<file path="src/rtl/bin_to_bcd_seq.sv">
// Sequential binary-to-BCD converter: double-dabble, one bit per clock, one shared add-3 bank.
// Define BIN_TO_BCD_SEQ_EARLY_EXIT_EN to skip leading zeros of the operand at accept time.
module bin_to_bcd_seq #(
    parameter int W = 32,
    parameter int D = 10
) (
    input  logic             CLK,
    input  logic             RST,
    input  logic [W-1:0]     I_DAT,
    input  logic             I_STB,
    output logic             O_RDY,
    output logic [4*D-1:0]   O_DAT,
    output logic             O_STB
);

    localparam int CW = $clog2(W + 1);

    typedef enum logic [1:0] {
        IDLE,
        SHIFT,
        DONE
    } state_t;

    state_t         r_state;
    state_t         w_state_next;
    logic [CW-1:0]  r_cnt;
    logic [W-1:0]   r_bin;
    logic [4*D-1:0] r_bcd;
    logic [4*D-1:0] r_dat;

    logic [CW-1:0]  w_cnt_load;
    logic [W-1:0]   w_bin_load;
    logic           w_load_zero;
    logic [4*D-1:0] w_bcd_adj;
    logic [4*D-1:0] w_bcd_next;
    logic [W-1:0]   w_bin_next;
    logic           w_accept;
    logic           w_last;

`ifdef BIN_TO_BCD_SEQ_EARLY_EXIT_EN
    logic [CW-1:0]  w_msb_n;

    // Highest set bit wins: the loop overwrites lower matches.
    always_comb begin
        w_msb_n = '0;
        for (int i = 0; i < W; i++) begin
            if (I_DAT[i]) w_msb_n = CW'(i + 1);
        end
    end

    assign w_cnt_load  = w_msb_n;
    assign w_bin_load  = I_DAT << (CW'(W) - w_msb_n);
    assign w_load_zero = (w_msb_n == '0);
`else
    assign w_cnt_load  = CW'(W);
    assign w_bin_load  = I_DAT;
    assign w_load_zero = 1'b0;
`endif

    // NOTE: every output of an always_comb gets a default first so no latch is inferred.
    always_comb begin
        w_bcd_adj = r_bcd;
        for (int d = 0; d < D; d++) begin
            if (r_bcd[4*d +: 4] >= 4'd5) w_bcd_adj[4*d +: 4] = r_bcd[4*d +: 4] + 4'd3;
        end
    end

    assign {w_bcd_next, w_bin_next} = {w_bcd_adj, r_bin} << 1;

    assign O_RDY    = (r_state != SHIFT);
    assign O_STB    = (r_state == DONE);
    assign O_DAT    = r_dat;
    assign w_accept = I_STB && O_RDY;
    assign w_last   = (r_state == SHIFT) && (r_cnt == CW'(1));

    always_comb begin
        w_state_next = r_state;
        case (r_state)
            IDLE, DONE: begin
                if (w_accept) w_state_next = w_load_zero ? DONE : SHIFT;
                else          w_state_next = IDLE;
            end
            SHIFT: begin
                if (w_last) w_state_next = DONE;
            end
            default: w_state_next = IDLE;
        endcase
    end

    // NOTE: sequential state uses non-blocking assignments so every register samples pre-edge values.
    always_ff @(posedge CLK or negedge RST) begin
        if (!RST) r_state <= IDLE;
        else      r_state <= w_state_next;
    end

    always_ff @(posedge CLK or negedge RST) begin
        if (!RST) begin
            r_cnt <= '0;
            r_bin <= '0;
            r_bcd <= '0;
            r_dat <= '0;
        end else if (w_accept) begin
            r_bin <= w_bin_load;
            r_bcd <= '0;
            r_cnt <= w_cnt_load;
            if (w_load_zero) r_dat <= '0;
        end else if (r_state == SHIFT) begin
            r_bin <= w_bin_next;
            r_bcd <= w_bcd_next;
            r_cnt <= r_cnt - CW'(1);
            // The result register only moves on the final shift, so it holds between conversions.
            if (w_last) r_dat <= w_bcd_next;
        end
    end

endmodule

</file>
<file path="config.mk">
export PLATFORM = ihp-sg13g2
export DESIGN_NAME = bin_to_bcd_seq
export DESIGN_NICKNAME = d
export VERILOG_FILES = /design/src/rtl/bin_to_bcd_seq.sv
export SDC_FILE = /design/constraint.sdc
export NUM_CORES = 1
export LEC_CHECK = 0
export ABC_AREA = 0
export ABC_CLOCK_PERIOD_IN_PS = 1800
export BUFFER_PORTS_ARGS = -buffer_cell sg13g2_buf_2
export CORE_MARGIN = 17
export CORE_UTILIZATION = 57
export CTS_CLUSTER_DIAMETER = 80
export DETAILED_ROUTE_END_ITERATION = 10
export PLACE_DENSITY = 0.83
export SYNTH_ARGS = -nofsm -noshare
export SYNTH_HDL_FRONTEND = slang
export SYNTH_SLANG_ARGS = --single-unit
</file>
<file path="constraint.sdc">
create_clock -name CLK -period 1.8 [get_ports CLK]
set_input_delay 0.09 -clock CLK [delete_from_list [all_inputs] [get_ports CLK]]
set_output_delay 0.09 -clock CLK [all_outputs]
set_load 0.02 [all_outputs]
</file>
<file path="ihp-sg13g2_excerpts/config.mk">
# Some lines of ihp-sg13g2/config.mk
# The design's config.mk overrides what is set with ?=.
export DONT_USE_CELLS += \
sg13g2_lgcp_1 \
sg13g2_sighold \
sg13g2_slgcp_1 \
sg13g2_dfrbp_2
export CORE_MARGIN ?= 17.5
export PLACE_DENSITY ?= 0.65
export MIN_ROUTING_LAYER    ?= Metal2
export MAX_ROUTING_LAYER    ?= Metal5
</file>
<file path="ihp-sg13g2_excerpts/tech.lef">
# Some lines of ihp-sg13g2/lef/sg13g2_tech.lef
LAYER Metal2
  TYPE ROUTING ;
  DIRECTION VERTICAL ;
  PITCH 0.48 ;
  WIDTH 0.20 ;
END Metal2
LAYER Metal3
  TYPE ROUTING ;
  DIRECTION HORIZONTAL ;
  PITCH 0.42 ;
  WIDTH 0.20 ;
END Metal3
LAYER Metal4
  TYPE ROUTING ;
  DIRECTION VERTICAL ;
  PITCH 0.48 ;
  WIDTH 0.20 ;
END Metal4
LAYER Metal5
  TYPE ROUTING ;
  DIRECTION HORIZONTAL ;
  PITCH 0.42 ;
  WIDTH 0.20 ;
END Metal5
# Some lines of ihp-sg13g2/lef/sg13g2_stdcell.lef
SITE CoreSite
  CLASS CORE ;
  SIZE 0.48 BY 3.78 ;
END CoreSite
</file>
<file path="ihp-sg13g2_excerpts/setRC.tcl">
# Some lines of ihp-sg13g2/setRC.tcl
# kohm/um and pF/um, for estimates until the routed wires are extracted.
set_layer_rc -layer Metal2 -resistance 2.53519E-03 -capacitance 1.69121E-04
set_layer_rc -layer Metal3 -resistance 1.54329E-03 -capacitance 1.82832E-04
set_layer_rc -layer Metal4 -resistance 6.31424E-04 -capacitance 1.66454E-04
set_layer_rc -layer Metal5 -resistance 6.84051E-04 -capacitance 8.57431E-05
set_wire_rc -signal -resistance 2.07259E-03 -capacitance 1.73072E-04
set_wire_rc -clock -resistance 2.48603E-03 -capacitance 1.44812E-04
</file>
<file path="ihp-sg13g2_excerpts/cells.lib">
/* Excerpt of the cell library that the flow read, with its values unchanged. Cells: for some kinds
   of gate, the type with the most total area after synthesis of the first run. Some cells of the
   worst setup path after synthesis of the first run are included. Delay tables are given for some
   arcs of that path. Where several tables fit an arc's edges, the slowest sets its delay; tables
   that set no delay on this path are left out. The other tables are samples, cut to their first
   index points. Other cells, attributes and tables are omitted. */
/* ihp-sg13g2/lib/sg13g2_stdcell_typ_1p20V_25C.lib */
library (sg13g2_stdcell_typ_1p20V_25C) {
  delay_model : table_lookup;
  capacitive_load_unit (1,pf);
  leakage_power_unit : "1pW";
  time_unit : "1ns";
  voltage_unit : "1V";
  input_threshold_pct_fall : 50;
  input_threshold_pct_rise : 50;
  nom_temperature : 25;
  nom_voltage : 1.2;
  output_threshold_pct_fall : 50;
  output_threshold_pct_rise : 50;
  slew_lower_threshold_pct_fall : 20;
  slew_lower_threshold_pct_rise : 20;
  slew_upper_threshold_pct_fall : 80;
  slew_upper_threshold_pct_rise : 80;
  operating_conditions (sg13g2_stdcell_typ_1p20V_25C) {
    process : 1;
    temperature : 25;
    voltage : 1.2;
  }
  lu_table_template (TIMING_DELAY_7x7ds1) {
    variable_1 : input_net_transition;
    variable_2 : total_output_net_capacitance;
  }
  power_lut_template (passive_POWER_7x1ds1) {
    variable_1 : input_transition_time;
  }
  cell (sg13g2_a21oi_1) {
    area : 9.072;
    cell_leakage_power : 114.477;
    pin (Y) {
      direction : "output";
      function : "!((A1*A2)+B1)";
    }
    pin (A1) {
      direction : "input";
      capacitance : 0.00301392;
    }
    pin (A2) {
      direction : "input";
      capacitance : 0.00304949;
    }
    pin (B1) {
      direction : "input";
      capacitance : 0.00287829;
    }
  }
  cell (sg13g2_dfrbpq_1) {
    area : 48.9888;
    cell_leakage_power : 510.516;
    pin (Q) {
      direction : "output";
      function : "IQ";
    }
    pin (CLK) {
      direction : "input";
      capacitance : 0.00276968;
      internal_power () {
        rise_power (passive_POWER_7x1ds1) {
          index_1 ("0.0186, 0.0966, 0.174");
          values ( \
            "0.0110468, 0.0106605, 0.0106869" \
          );
        }
      }
    }
    pin (D) {
      direction : "input";
      capacitance : 0.00141962;
    }
    pin (RESET_B) {
      direction : "input";
      capacitance : 0.00508666;
    }
    ff (IQ,IQN) {
      clear : "RESET_B'";
      clocked_on : "CLK";
      next_state : "D";
    }
  }
  cell (sg13g2_mux2_1) {
    area : 18.144;
    pin (X) {
      direction : "output";
      function : "(!S*A0)+(S*A1)";
      timing () {
        related_pin : "S";
        timing_sense : negative_unate;
        timing_type : combinational;
        when : "(A0 * !A1)";
        cell_fall (TIMING_DELAY_7x7ds1) {
          index_1 ("0.0186, 0.0966, 0.174, 0.3294, 0.6408, 1.263, 2.5074");
          index_2 ("0.001, 0.0234, 0.039, 0.0648, 0.108, 0.18, 0.3");
          values ( \
            "0.138607, 0.204684, 0.240811, 0.299048, 0.395457, 0.555442, 0.821987", \
            "0.171992, 0.237997, 0.274246, 0.332492, 0.428918, 0.58914, 0.855724", \
            "0.193266, 0.259153, 0.295551, 0.353757, 0.450214, 0.610351, 0.876965", \
            "0.223782, 0.289763, 0.326061, 0.384371, 0.480781, 0.640974, 0.90745", \
            "0.268417, 0.334422, 0.370815, 0.429111, 0.525507, 0.685743, 0.952196", \
            "0.330238, 0.396961, 0.433315, 0.491585, 0.588106, 0.748273, 1.01484", \
            "0.412935, 0.481315, 0.517845, 0.576458, 0.672935, 0.833431, 1.0999" \
          );
        }
      }
    }
    pin (A0) {
      direction : "input";
      capacitance : 0.00278055;
    }
    pin (A1) {
      direction : "input";
      capacitance : 0.00288461;
    }
    pin (S) {
      direction : "input";
      capacitance : 0.00505031;
    }
  }
  cell (sg13g2_nand2_1) {
    area : 7.2576;
    cell_leakage_power : 81.2456;
    pin (Y) {
      direction : "output";
      function : "!(A*B)";
    }
    pin (A) {
      direction : "input";
      capacitance : 0.00288593;
    }
    pin (B) {
      direction : "input";
      capacitance : 0.00297812;
    }
  }
  cell (sg13g2_nand4_1) {
    area : 10.8864;
    pin (Y) {
      direction : "output";
      function : "!(A*B*C*D)";
      timing () {
        related_pin : "A";
        timing_sense : negative_unate;
        timing_type : combinational;
        cell_fall (TIMING_DELAY_7x7ds1) {
          index_1 ("0.0186, 0.0966, 0.174, 0.3294, 0.6408, 1.263, 2.5074");
          index_2 ("0.001, 0.0234, 0.039, 0.0648, 0.108, 0.18, 0.3");
          values ( \
            "0.0571422, 0.23621, 0.358715, 0.560983, 0.899797, 1.46363, 2.40448", \
            "0.0832838, 0.269501, 0.392465, 0.595222, 0.934148, 1.49842, 2.43911", \
            "0.101703, 0.302745, 0.426483, 0.629321, 0.968394, 1.53301, 2.47339", \
            "0.128065, 0.362824, 0.492718, 0.69756, 1.03638, 1.60097, 2.54196", \
            "0.166688, 0.458366, 0.607765, 0.829731, 1.17673, 1.74079, 2.68016", \
            "0.222943, 0.598115, 0.783269, 1.04512, 1.43144, 2.02012, 2.9652", \
            "0.306275, 0.798252, 1.03454, 1.36326, 1.83016, 2.50546, 3.51282" \
          );
        }
      }
    }
    pin (A) {
      direction : "input";
      capacitance : 0.00287103;
    }
    pin (B) {
      direction : "input";
      capacitance : 0.00301034;
    }
    pin (C) {
      direction : "input";
      capacitance : 0.00302907;
    }
    pin (D) {
      direction : "input";
      capacitance : 0.00299934;
    }
  }
  cell (sg13g2_o21ai_1) {
    area : 9.072;
    cell_leakage_power : 126.64;
    pin (Y) {
      direction : "output";
      function : "!((A1+A2)*B1)";
    }
    pin (A1) {
      direction : "input";
      capacitance : 0.00337155;
    }
    pin (A2) {
      direction : "input";
      capacitance : 0.0033406;
    }
    pin (B1) {
      direction : "input";
      capacitance : 0.00320963;
    }
  }
}
</file>
**Cells and area after synthesis of the first run, for the excerpt's cell types**

Instances and area:

| library cell | count | area of all instances (µm²) |
|---|---|---|
| dfrbpq_1 | 120 | 5878.7 |
| o21ai_1 | 147 | 1333.6 |
| nand2_1 | 84 | 609.6 |
| a21oi_1 | 64 | 580.6 |
| mux2_1 | 4 | 72.6 |
| nand4_1 | 1 | 10.9 |
| other types (22) | 251 | 2384.0 |
| total | 671 | 10869.9 |

**Slew, load and delay along the worst setup path after synthesis of the first run**

OpenSTA, ideal clock, no wires.

- Path type: register to register
- Clock arrival at the launching flip-flop: 0.0000 ns

Arc by arc:

| library cell | pins | edge in and out | slew at the input (ns) | output load (pF) | cell delay (ns) | output arrival (ns) |
|---|---|---|---|---|---|---|
| dfrbpq_1 | CLK->Q | rise->rise | 0.0000 | 0.0086 | 0.1696 | 0.1696 |
| nor2b_2 | B_N->Y | rise->rise | 0.0465 | 0.0087 | 0.1150 | 0.2845 |
| buf_8 | A->X | rise->rise | 0.0561 | 0.0269 | 0.0843 | 0.3688 |
| nand4_1 | A->Y | rise->fall | 0.0285 | 0.0036 | 0.0809 | 0.4497 |
| buf_4 | A->X | fall->fall | 0.0826 | 0.0229 | 0.1085 | 0.5582 |
| buf_16 | A->X | fall->fall | 0.0342 | 0.0667 | 0.0823 | 0.6405 |
| inv_4 | A->Y | fall->rise | 0.0288 | 0.0167 | 0.0307 | 0.6712 |
| mux2_1 | S->X | rise->fall | 0.0264 | 0.0014 | 0.1432 | 0.8144 |

- Arrival time: 0.8144 ns
- Required time: 1.6779 ns
- Setup slack: 0.8635 ns

==> impl_metrics.tcl, run 1 <==
set metrics [dict create \
    hpwl_um 14000 \
    root_buffer "buf_4" \
    cts_setup_buffers 0 \
    ant_nets 0 \
    power_leakage_nw 454 \
    relSlewSlack_pct 90.3 \
    crit_required_ns 1.71 \
    hold_viol 0 \
    rsz0062_at_grt "false" \
    synth-seq-area-share_pct 54.1 \
    drt-vias-per-instance 6.10 \
    crit_buf_inv 5 \
    final_cell_mix "o21ai_1, dfrbpq_1, nand2_1, buf_2, buf_1" \
    path_clk_slew_ns 0.04 \
    route.vias.total 5252 \
    postSynthAreaPerCell_um2 16.2 \
    clockBufferDepth 3 \
    yosysTopAreaCell "dfrbpq_1" \
    netlist_top_cells_area "dfrbpq_1, o21ai_1, nand2_1, a21oi_1, nor2b_1" \
    setup-tns-final_ns 0 \
    grt_usage_pct 9.35 \
    maxCapViolCount 0 \
    ys_types 28 \
    ctsHoldBuffers 36 \
    worstHoldStart "I_STB" \
    regToRegStartpoint "r_state[0]" \
    cts_sinks 120 \
    htreeDepth 5 \
    grt-ovfl-total 0 \
    violations "max-fanout violations" \
    cts_buffers 49 \
    ctsResizeCount 0 \
    peakVddDrop_mv 11.1 \
    initial_core_util_pct 58.0 \
    postSynthCellCount 671 \
    period_needed_ns 1.66 \
    flow.area_growth_from_synthesis_pct 19.5 \
    clk_latency_ns 0.43 \
    drt_iter0_drc 369 \
    power_density_nw_per_um2 822 \
    nets 890 \
    ys_ff_latch 120 \
    firstDrtPassIters 5 \
    crit_top_cell "buf_1" \
    hold_path_class "primary input to flip-flop" \
    fin_crit_sh_pct 92.3 \
    slew_viol_final 0 \
    dieArea_um2 29600 \
    synth_top_cell_area_share_pct 54.1 \
    route.detailed.drc 0 \
    cpMaxStageDelayCell "nor2b_2" \
    post-route-util_pct 69.3 \
    startpoint "r_state[0]" \
    path_class "flip-flop to primary output" \
    final_common_cell "o21ai_1" \
    grt_pass1_vias 5305 \
    crit_path_cell_trace "nor2b_2 > inv_2 > buf_1 > buf_1 > buf_1 > buf_2" \
    cp-end-kind "primary output" \
    drv_fanout 1 \
    worstPathMaxFanout 8 \
    gp_congestion 0.503 \
    fmax_mhz 602 \
    setup_violations 0 \
    fillers 856 \
    worstSetupStartpointType "flip-flop" \
    cp_slowest_stage_delay_ns 0.21 \
    cp_top_family "buffers and inverters" \
    port_buffers 76 \
    synthesis.area_um2 10900 \
    die_y_um 172 \
    design.core.area_um2 18700 \
    row_count 36 \
    grt_max_degree 17 \
    antenna_found_initial 0 \
    worst_pin_slew_ns 0.243 \
    synth_fp_nets 706 \
    ys.warnings.count 1 \
    finClkSkew_ns 0.00978 \
    status "finished, violations left" \
    io-pin-count 77 \
    diodes 0 \
    cts_tree "built" \
    drive_gt1_share_pct 15.3 \
    die_w_um 172 \
    n_tap_cell 0 \
    grt_pass1_wl_um 32700 \
    drt_wl_total_um 19900 \
    routedWlPerCell_um 23.1 \
    critPathArrivalTime_ns 1.57 \
]
-- metal layers --
metal | track usage (%) | share of wire [%] | wire [um] | up-vias
Metal5 | 0 | 0.18 | 35 | -
Metal4 | 0 | 2.6 | 527 | 4
Metal3 | 13.9 | 42 | 8340 | 127
Metal2 | 24.7 | 55 | 11000 | 2386
Metal1 | - | - | - | 2735
-- path summary, 6_finish.rpt --
kind / to / slack (ns) / depth (start not counted)
max: O_RDY / 0.14 / 6
min: r_bin[17] / 0.08 / 4
max reg2reg: r_bin[14] / 0.40 / 7
min reg2reg: O_DAT[13] / 0.28 / 2
max in group asynchronous: O_DAT[12] / 0.98 / 4
min in group asynchronous: r_cnt[5] / 0.28 / 2
-- state kept, by name (all words and copies together), names as in the netlist --
name and flops:
O_DAT 40, r_bcd 40, r_bin 32, r_cnt 6
r_state 2
-- cell type report --
type	instances	area [um2]	share of cell area (%)
inverters	24	138	1.06
repair buffers	193	1870	14.4
clock buffers	49	856	6.59
clock inverters	8	43.5	0.335
flip-flops and latches	120	5880	45.3
multi-input cells	467	4200	32.4
-- metrics by stage --
step / total power [mW] / hold WS [ns] / instance area (um2) / instances / setup WS, ns
global route: 11.3 / 0.0809 / 13000 / 861 / 0.0155
global placement: 8.29 / 0.266 / 11500 / 768 / 0.544
detailed placement: 8.47 / 0.274 / 11500 / 768 / 0.428
finish: 10.7 / 0.0797 / 13000 / 861 / 0.139
floorplan: 7.68 / 0.187 / 10900 / 671 / 0.864
CTS: 10.7 / 0.0615 / 13000 / 861 / 0.119
-- logic make-up (layout without fill, tap and decap cells) --
logic type	after synthesis	in the layout	share of synthesized area, %
compound gates	218	218	18.4
simple gates	235	235	18.3
xor+xnor	10	10	1.34
mux	4	4	0.668
buf+inv	84	274	7.24
flops	120	120	54.1
-- tightest hold or removal path, delay by kind of cell --
kind / cells / cell delay, ns
buffers and inverters: 2 / 0.24
AOI/OAI and AO/OA: 2 / 0.14
-- cell usage after synthesis (all sizes together) --
cell,count
o21ai,147
dfrbpq,120
nand2,84
a21oi,64
buf,60
nor2,43
nor2b,41
nor3,32
inv,24
nand3b,22
nand3,8
xnor2,8
a22oi,4
mux2,4
a21o,3
nand2b,2
xor2,2
and2,1
nand4,1
or2,1
-- where the power goes --
group	switching [mW]	internal (mW)	total (mW)
sequential	0.528	5.11	5.63
clock	0.802	1.33	2.13
combinational	1.77	1.14	2.91
Note: power is estimated with default switching activity, not from simulation.
==> run 2: changes to the inputs <==
--- a/config.mk
+++ b/config.mk
@@ -6,13 +6,14 @@
 export NUM_CORES = 1
 export LEC_CHECK = 0
 export ABC_AREA = 0
-export ABC_CLOCK_PERIOD_IN_PS = 1800
+export ABC_CLOCK_PERIOD_IN_PS = 1450
 export BUFFER_PORTS_ARGS = -buffer_cell sg13g2_buf_2
 export CORE_MARGIN = 17
-export CORE_UTILIZATION = 57
+export CORE_UTILIZATION = 52
 export CTS_CLUSTER_DIAMETER = 80
 export DETAILED_ROUTE_END_ITERATION = 10
-export PLACE_DENSITY = 0.83
+export PLACE_DENSITY_LB_ADDON = 0.1
+export RECOVER_POWER = 50
 export SYNTH_ARGS = -nofsm -noshare
 export SYNTH_HDL_FRONTEND = slang
 export SYNTH_SLANG_ARGS = --single-unit
==> constraint.sdc (replaced) <==
create_clock -name CLK -period 1.45 [get_ports CLK]
set_input_delay 0.0725 -clock CLK [delete_from_list [all_inputs] [get_ports CLK]]
set_output_delay 0.0725 -clock CLK [all_outputs]
set_load 0.02 [all_outputs]
==> run 2 against run 1 <==
Die area grew 7.7%. Combinational power rose by 20%. The flow still finishes with violations (max-fanout violations). Largest cell class unchanged. Clock power is 110% higher.
==> impl_metrics.tcl, run 2 (synthesis results as in run 1) <==
set metrics [dict create \
    die_w_um 179 \
    cp.depth 5 \
    path_clk_slew_ns 0.02 \
    diodes 0 \
    route.detailed.drc 0 \
    dp_slack_ns 0.240 \
    path_class "flip-flop to primary output" \
    drive_gt1_share_pct 10.1 \
    hold_path_class "primary input to flip-flop" \
    crit_required_ns 1.38 \
    drt_iter0_drc 235 \
    io-pin-count 77 \
    gp_congestion 0.486 \
    crit_buf_inv 4 \
    cp_top_family "buffers and inverters" \
    drt_wl_total_um 19400 \
    cts_setup_buffers 0 \
    crit_top_cell "buf_1" \
    initial_core_util_pct 54.0 \
    fin_crit_sh_pct 91.1 \
    fillers 1003 \
    drv_fanout 1 \
    p_switching_mw 4.06 \
    flow.area_growth_from_synthesis_pct 25.0 \
    design.core.area_um2 20100 \
    comb_power_share_pct 23.3 \
    clk_latency_ns 0.37 \
    wl_metal3_um 8550 \
    post-route-cell-area_um2 13600 \
    p_int_mw 11.0 \
    cpMaxStageDelayCell "dfrbpq_1" \
    peakVddDrop_mv 17.4 \
    rr_endpoint "r_bin[24]" \
    placed_area_um2 11600 \
    antenna_found_initial 0 \
    hold_viol 0 \
    n_tap_cell 0 \
    critPathArrivalTime_ns 1.25 \
    regToRegStartpoint "r_state[0]" \
    hold_ws_ns 0.121 \
    ant_nets 0 \
    port_buffers 76 \
    violations "max-fanout violations" \
    wl_metal2_um 10600 \
    row_count 37 \
    worstRegToRegCells 7 \
    rsz0062_at_grt "false" \
    swShare_pct 27.0 \
    root_buffer "buf_8" \
    maxCapViolCount 0 \
    cp-end-kind "primary output" \
    grt_max_degree 17 \
    routedWlPerCell_um 22.4 \
    cts_tree "built" \
    route.vias.total 5129 \
    grt-ovfl-total 0 \
    final_common_cell "o21ai_1" \
    setup.worst_path.end "O_RDY" \
    worstSetupStartpointType "flip-flop" \
    drt-vias-per-instance 5.92 \
    cts_buffers 49 \
    cp_slowest_stage_delay_ns 0.19 \
    grt_pass1_wl_um 32200 \
    total_power_mw 15.0 \
    finClkSkew_ns 0.0111 \
    period_needed_ns 1.32 \
    worstPathMaxFanout 7 \
    rrSetupSlack_ns 0.21 \
    relSlewSlack_pct 90.4 \
    final_cell_mix "o21ai_1, buf_1, dfrbpq_1, nand2_1, a21oi_1" \
    power_density_nw_per_um2 1110 \
    startpoint "r_state[0]" \
    worst_pin_slew_ns 0.241 \
    die_y_um 179 \
    clockBufferDepth 3 \
    htreeDepth 5 \
    setup-tns-final_ns 0 \
    dieArea_um2 31900 \
    wl_metal4_um 214 \
    power_leakage_nw 507 \
    power_frac_seq_pct 46.4 \
    setup_violations 0 \
    cts_sinks 120 \
    crit_path_cell_trace "nor2b_2 > inv_2 > buf_1 > buf_1 > buf_2" \
    fmax_mhz 757 \
    setup_slack_ns 0.129 \
    nets 896 \
    firstDrtPassIters 4 \
    slew_viol_final 0 \
    status "finished, violations left" \
    grt_usage_pct 8.51 \
    hpwl_um 14000 \
    p_clk_share_pct 30.3 \
    grt_pass1_vias 5306 \
]
run 2: changes by cell type in the layout (fill, tap and decap cells not counted), sizes merged:
| cell | previous run | this run |
|---|---|---|
| buf | 206 | 214 |
| dlygate4sd3 | 36 | 34 |
run 2: layer usage:
metal / vias to the layer above / track usage (%) / share of wire (%)
Metal5: - / 0 / 0
Metal4: 0 / 0.0847 / 1.1
Metal3: 62 / 13.3 / 44
Metal2: 2311 / 21.6 / 55
Metal1: 2756 / - / -
run 2: repair_timing:
action	in CTS	in global routing
endpoints found under the hold margin	33	0
hold buffers	34	0
resized for setup	0	0
run 2: worst reg2reg max path: cells and delay by family, from the launching register on:
| kind | cells | stage delay [ns] |
|---|---|---|
| compound gates | 1 | 0.04 |
| simple gates | 2 | 0.26 |
| flops | 1 | 0.19 |
| buf+inv | 4 | 0.62 |
run 2: how the worst min path moves through the flow:
stage | startpoint | endpoint | slack [ns] | cells after the start
2_1_floorplan | RST | O_DAT[0] | 0.17 | 0
3_3_place_gp | I_DAT[0] | r_bin[0] | 0.25 | 3
3_5_place_dp | I_DAT[0] | r_bin[0] | 0.26 | 3
4_1_cts | I_STB | r_bin[0] | 0.10 | 4
5_1_grt | I_STB | r_bin[0] | 0.11 | 4
6_report | I_STB | r_bin[0] | 0.12 | 4
run 2: layout make-up:
type                       count  area, um2  share of cell area, %
clock buffer                  49       1500                   11.1
clock inverter                 8       43.5                  0.321
inverter                      24        138                   1.02
multi-input combinational    467       4200                   30.9
sequential                   120       5880                   43.3
timing repair buffer         199       1820                   13.4
run 2: metrics by stage:
step,util (%),instances
6_report,67.5,867
4_1_cts,67.8,867
3_3_place_gp,57.4,776
3_5_place_dp,57.4,776
2_1_floorplan,-,671
5_1_grt,67.5,867
run 2: power groups by stage:
stage	combinational [mW]	clock, mW	sequential, mW
5_1_grt	3.96	4.78	7.10
3_5_place_dp	3.50	0	7.02
3_3_place_gp	3.39	0	6.99
6_report	3.50	4.55	6.98
2_1_floorplan	2.58	0	6.95
4_1_cts	3.59	4.61	6.99
==> run 3: changes to the inputs <==
--- a/config.mk
+++ b/config.mk
@@ -8,6 +8,7 @@
 export ABC_AREA = 0
 export ABC_CLOCK_PERIOD_IN_PS = 1450
 export BUFFER_PORTS_ARGS = -buffer_cell sg13g2_buf_2
+export CORE_ASPECT_RATIO = 0.9
 export CORE_MARGIN = 17
 export CORE_UTILIZATION = 52
 export CTS_CLUSTER_DIAMETER = 80
==> run 3 against run 2 <==
The run still ends with max-fanout violations unresolved. Flip-flop and latch count is the same. Worst hold slack got worse by 0.11 ns. First-iteration DRC count grew 3.4%. Maximum frequency hardly changed. Clock power hardly changed. Global-route usage up 0.23 points. Utilization grew 0.52 points. Combinational power increased by 3%. Largest power group unchanged.
==> impl_metrics.tcl, run 3 (synthesis results as in run 1) <==
set metrics [dict create \
    status "finished, violations left" \
    violations "max-fanout violations" \
    hpwl_um 14200 \
    crit_path_cell_trace "nor2b_2 > inv_2 > buf_2 > buf_1 > buf_2" \
    drt_wl_total_um 20100 \
    ant_nets 0 \
    power_leakage_nw 506 \
    cp_top_family "buffers and inverters" \
    setup-tns-final_ns 0 \
    dieArea_um2 31900 \
    crit_top_cell "buf_2" \
    fmax_mhz 757 \
    root_buffer "buf_8" \
    power_frac_seq_pct 46.2 \
    drive_gt1_share_pct 12.9 \
    route.vias.total 5257 \
    clockBufferDepth 3 \
    fin_cells 871 \
    initial_core_util_pct 54.2 \
    hold_viol 0 \
    setup_violations 0 \
    design.core.area_um2 20100 \
    grt_pass1_wl_um 32900 \
    final_cell_mix "o21ai_1, dfrbpq_1, buf_1, nand2_1, a21oi_1" \
    fin_crit_sh_pct 91.1 \
    htreeDepth 5 \
    path_clk_slew_ns 0.02 \
    wl_metal4_um 474 \
    grt_max_degree 17 \
    period_needed_ns 1.32 \
    wl_metal2_um 11300 \
    worst_pin_slew_ns 0.234 \
    cpMaxStageDelayCell "dfrbpq_1" \
    worstPathMaxFanout 8 \
    drt_iter0_drc 243 \
    die_y_um 171 \
    io-pin-count 77 \
    grt_pass1_vias 5299 \
    wl_metal3_um 8260 \
    port_buffers 76 \
    path_class "flip-flop to primary output" \
    n_tap_cell 0 \
    cp-end-kind "primary output" \
    relSlewSlack_pct 90.7 \
    worstSetupStartpointType "flip-flop" \
    diodes 0 \
    firstDrtPassIters 4 \
    cts_sinks 120 \
    post-route-util_pct 68.0 \
    comb_power_share_pct 23.8 \
    peakVddDrop_mv 12.4 \
    flow.area_growth_from_synthesis_pct 25.5 \
    critPathArrivalTime_ns 1.25 \
    crit_buf_inv 4 \
    slew_viol_final 0 \
    rsz0062_at_grt "false" \
    dpl.cell_count 780 \
    crit_required_ns 1.38 \
    p_clk_share_pct 30.0 \
    row_count 35 \
    nets 900 \
    finClkSkew_ns 0.00619 \
    grt_usage_pct 8.74 \
    antenna_found_initial 0 \
    die_w_um 186 \
    hold_path_class "primary input to flip-flop" \
    power_density_nw_per_um2 1110 \
    p_switching_mw 4.13 \
    dp_slack_ns 0.237 \
    final_common_cell "o21ai_1" \
    grt-ovfl-total 0 \
    route.detailed.drc 0 \
    cp_slowest_stage_delay_ns 0.19 \
    swShare_pct 27.3 \
    clk_latency_ns 0.36 \
    routedWlPerCell_um 23.1 \
    maxCapViolCount 0 \
    p_int_mw 11.0 \
    gp_congestion 0.479 \
    hold_ws_ns 0.0154 \
    drt-vias-per-instance 6.04 \
    drv_fanout 1 \
    cts_buffers 49 \
    cts_tree "built" \
    setup_slack_ns 0.130 \
]
[run 3: final timing paths]
| kind | start | endpoint | slack, ns | cells past startpoint |
|---|---|---|---|---|
| min | I_STB | r_cnt[4] | 0.02 | 4 |
| min in group asynchronous | RST | r_bin[25] | 0.22 | 2 |
| max in group asynchronous | RST | r_bcd[12] | 0.75 | 4 |
| max reg2reg | r_state[0] | O_DAT[33] | 0.22 | 7 |
| max | r_state[0] | O_RDY | 0.13 | 5 |
| min reg2reg | O_DAT[9] | O_DAT[9] | 0.28 | 2 |
[run 3: cell type report]
class	instances	area, um2
Fill cell	965	6430
Multi-Input combinational cell	467	4200
Inverter	24	138
Clock inverter	8	43.5
Timing Repair Buffer	203	1870
Clock buffer	49	1500
Sequential cell	120	5880
[run 3: power groups by stage]
stage	Combinational [mW]	Sequential (mW)	Clock, mW
detailed placement	3.53	7.02	0
floorplan	2.58	6.95	0
finish	3.61	7.00	4.55
global placement	3.43	6.98	0
global route	4.05	7.12	4.77
CTS	3.64	7.00	4.59
[run 3: per-stage QoR]
step | instance area, um2 | total power, mW
global route | 13600 | 15.9
CTS | 13700 | 15.2
finish | 13600 | 15.2
detailed placement | 11600 | 10.5
global placement | 11600 | 10.4
floorplan | 10900 | 9.53
[run 3: layer usage]
layer / up-vias / GRT usage (%) / part of all wire [%]
Metal5: - / 0 / 0
Metal2: 2376 / 22.8 / 56
Metal4: 0 / 0 / 2.4
Metal3: 111 / 13.2 / 41
Metal1: 2770 / - / -
[run 3: repair_timing]
action,CTS,global route
endpoints found under the setup margin,0,1
resized for setup,0,1
setup buffers,0,2
hold endpoints to repair,32,0
hold buffers,32,0
[run 3: worst reg2reg max path, stage delays in order (launching register included)]
cell,delay [ns]
dfrbpq_1,0.19
nor2b_2,0.16
buf_1,0.10
nand4_1,0.15
buf_1,0.21
buf_1,0.17
nand2_1,0.07
o21ai_1,0.05
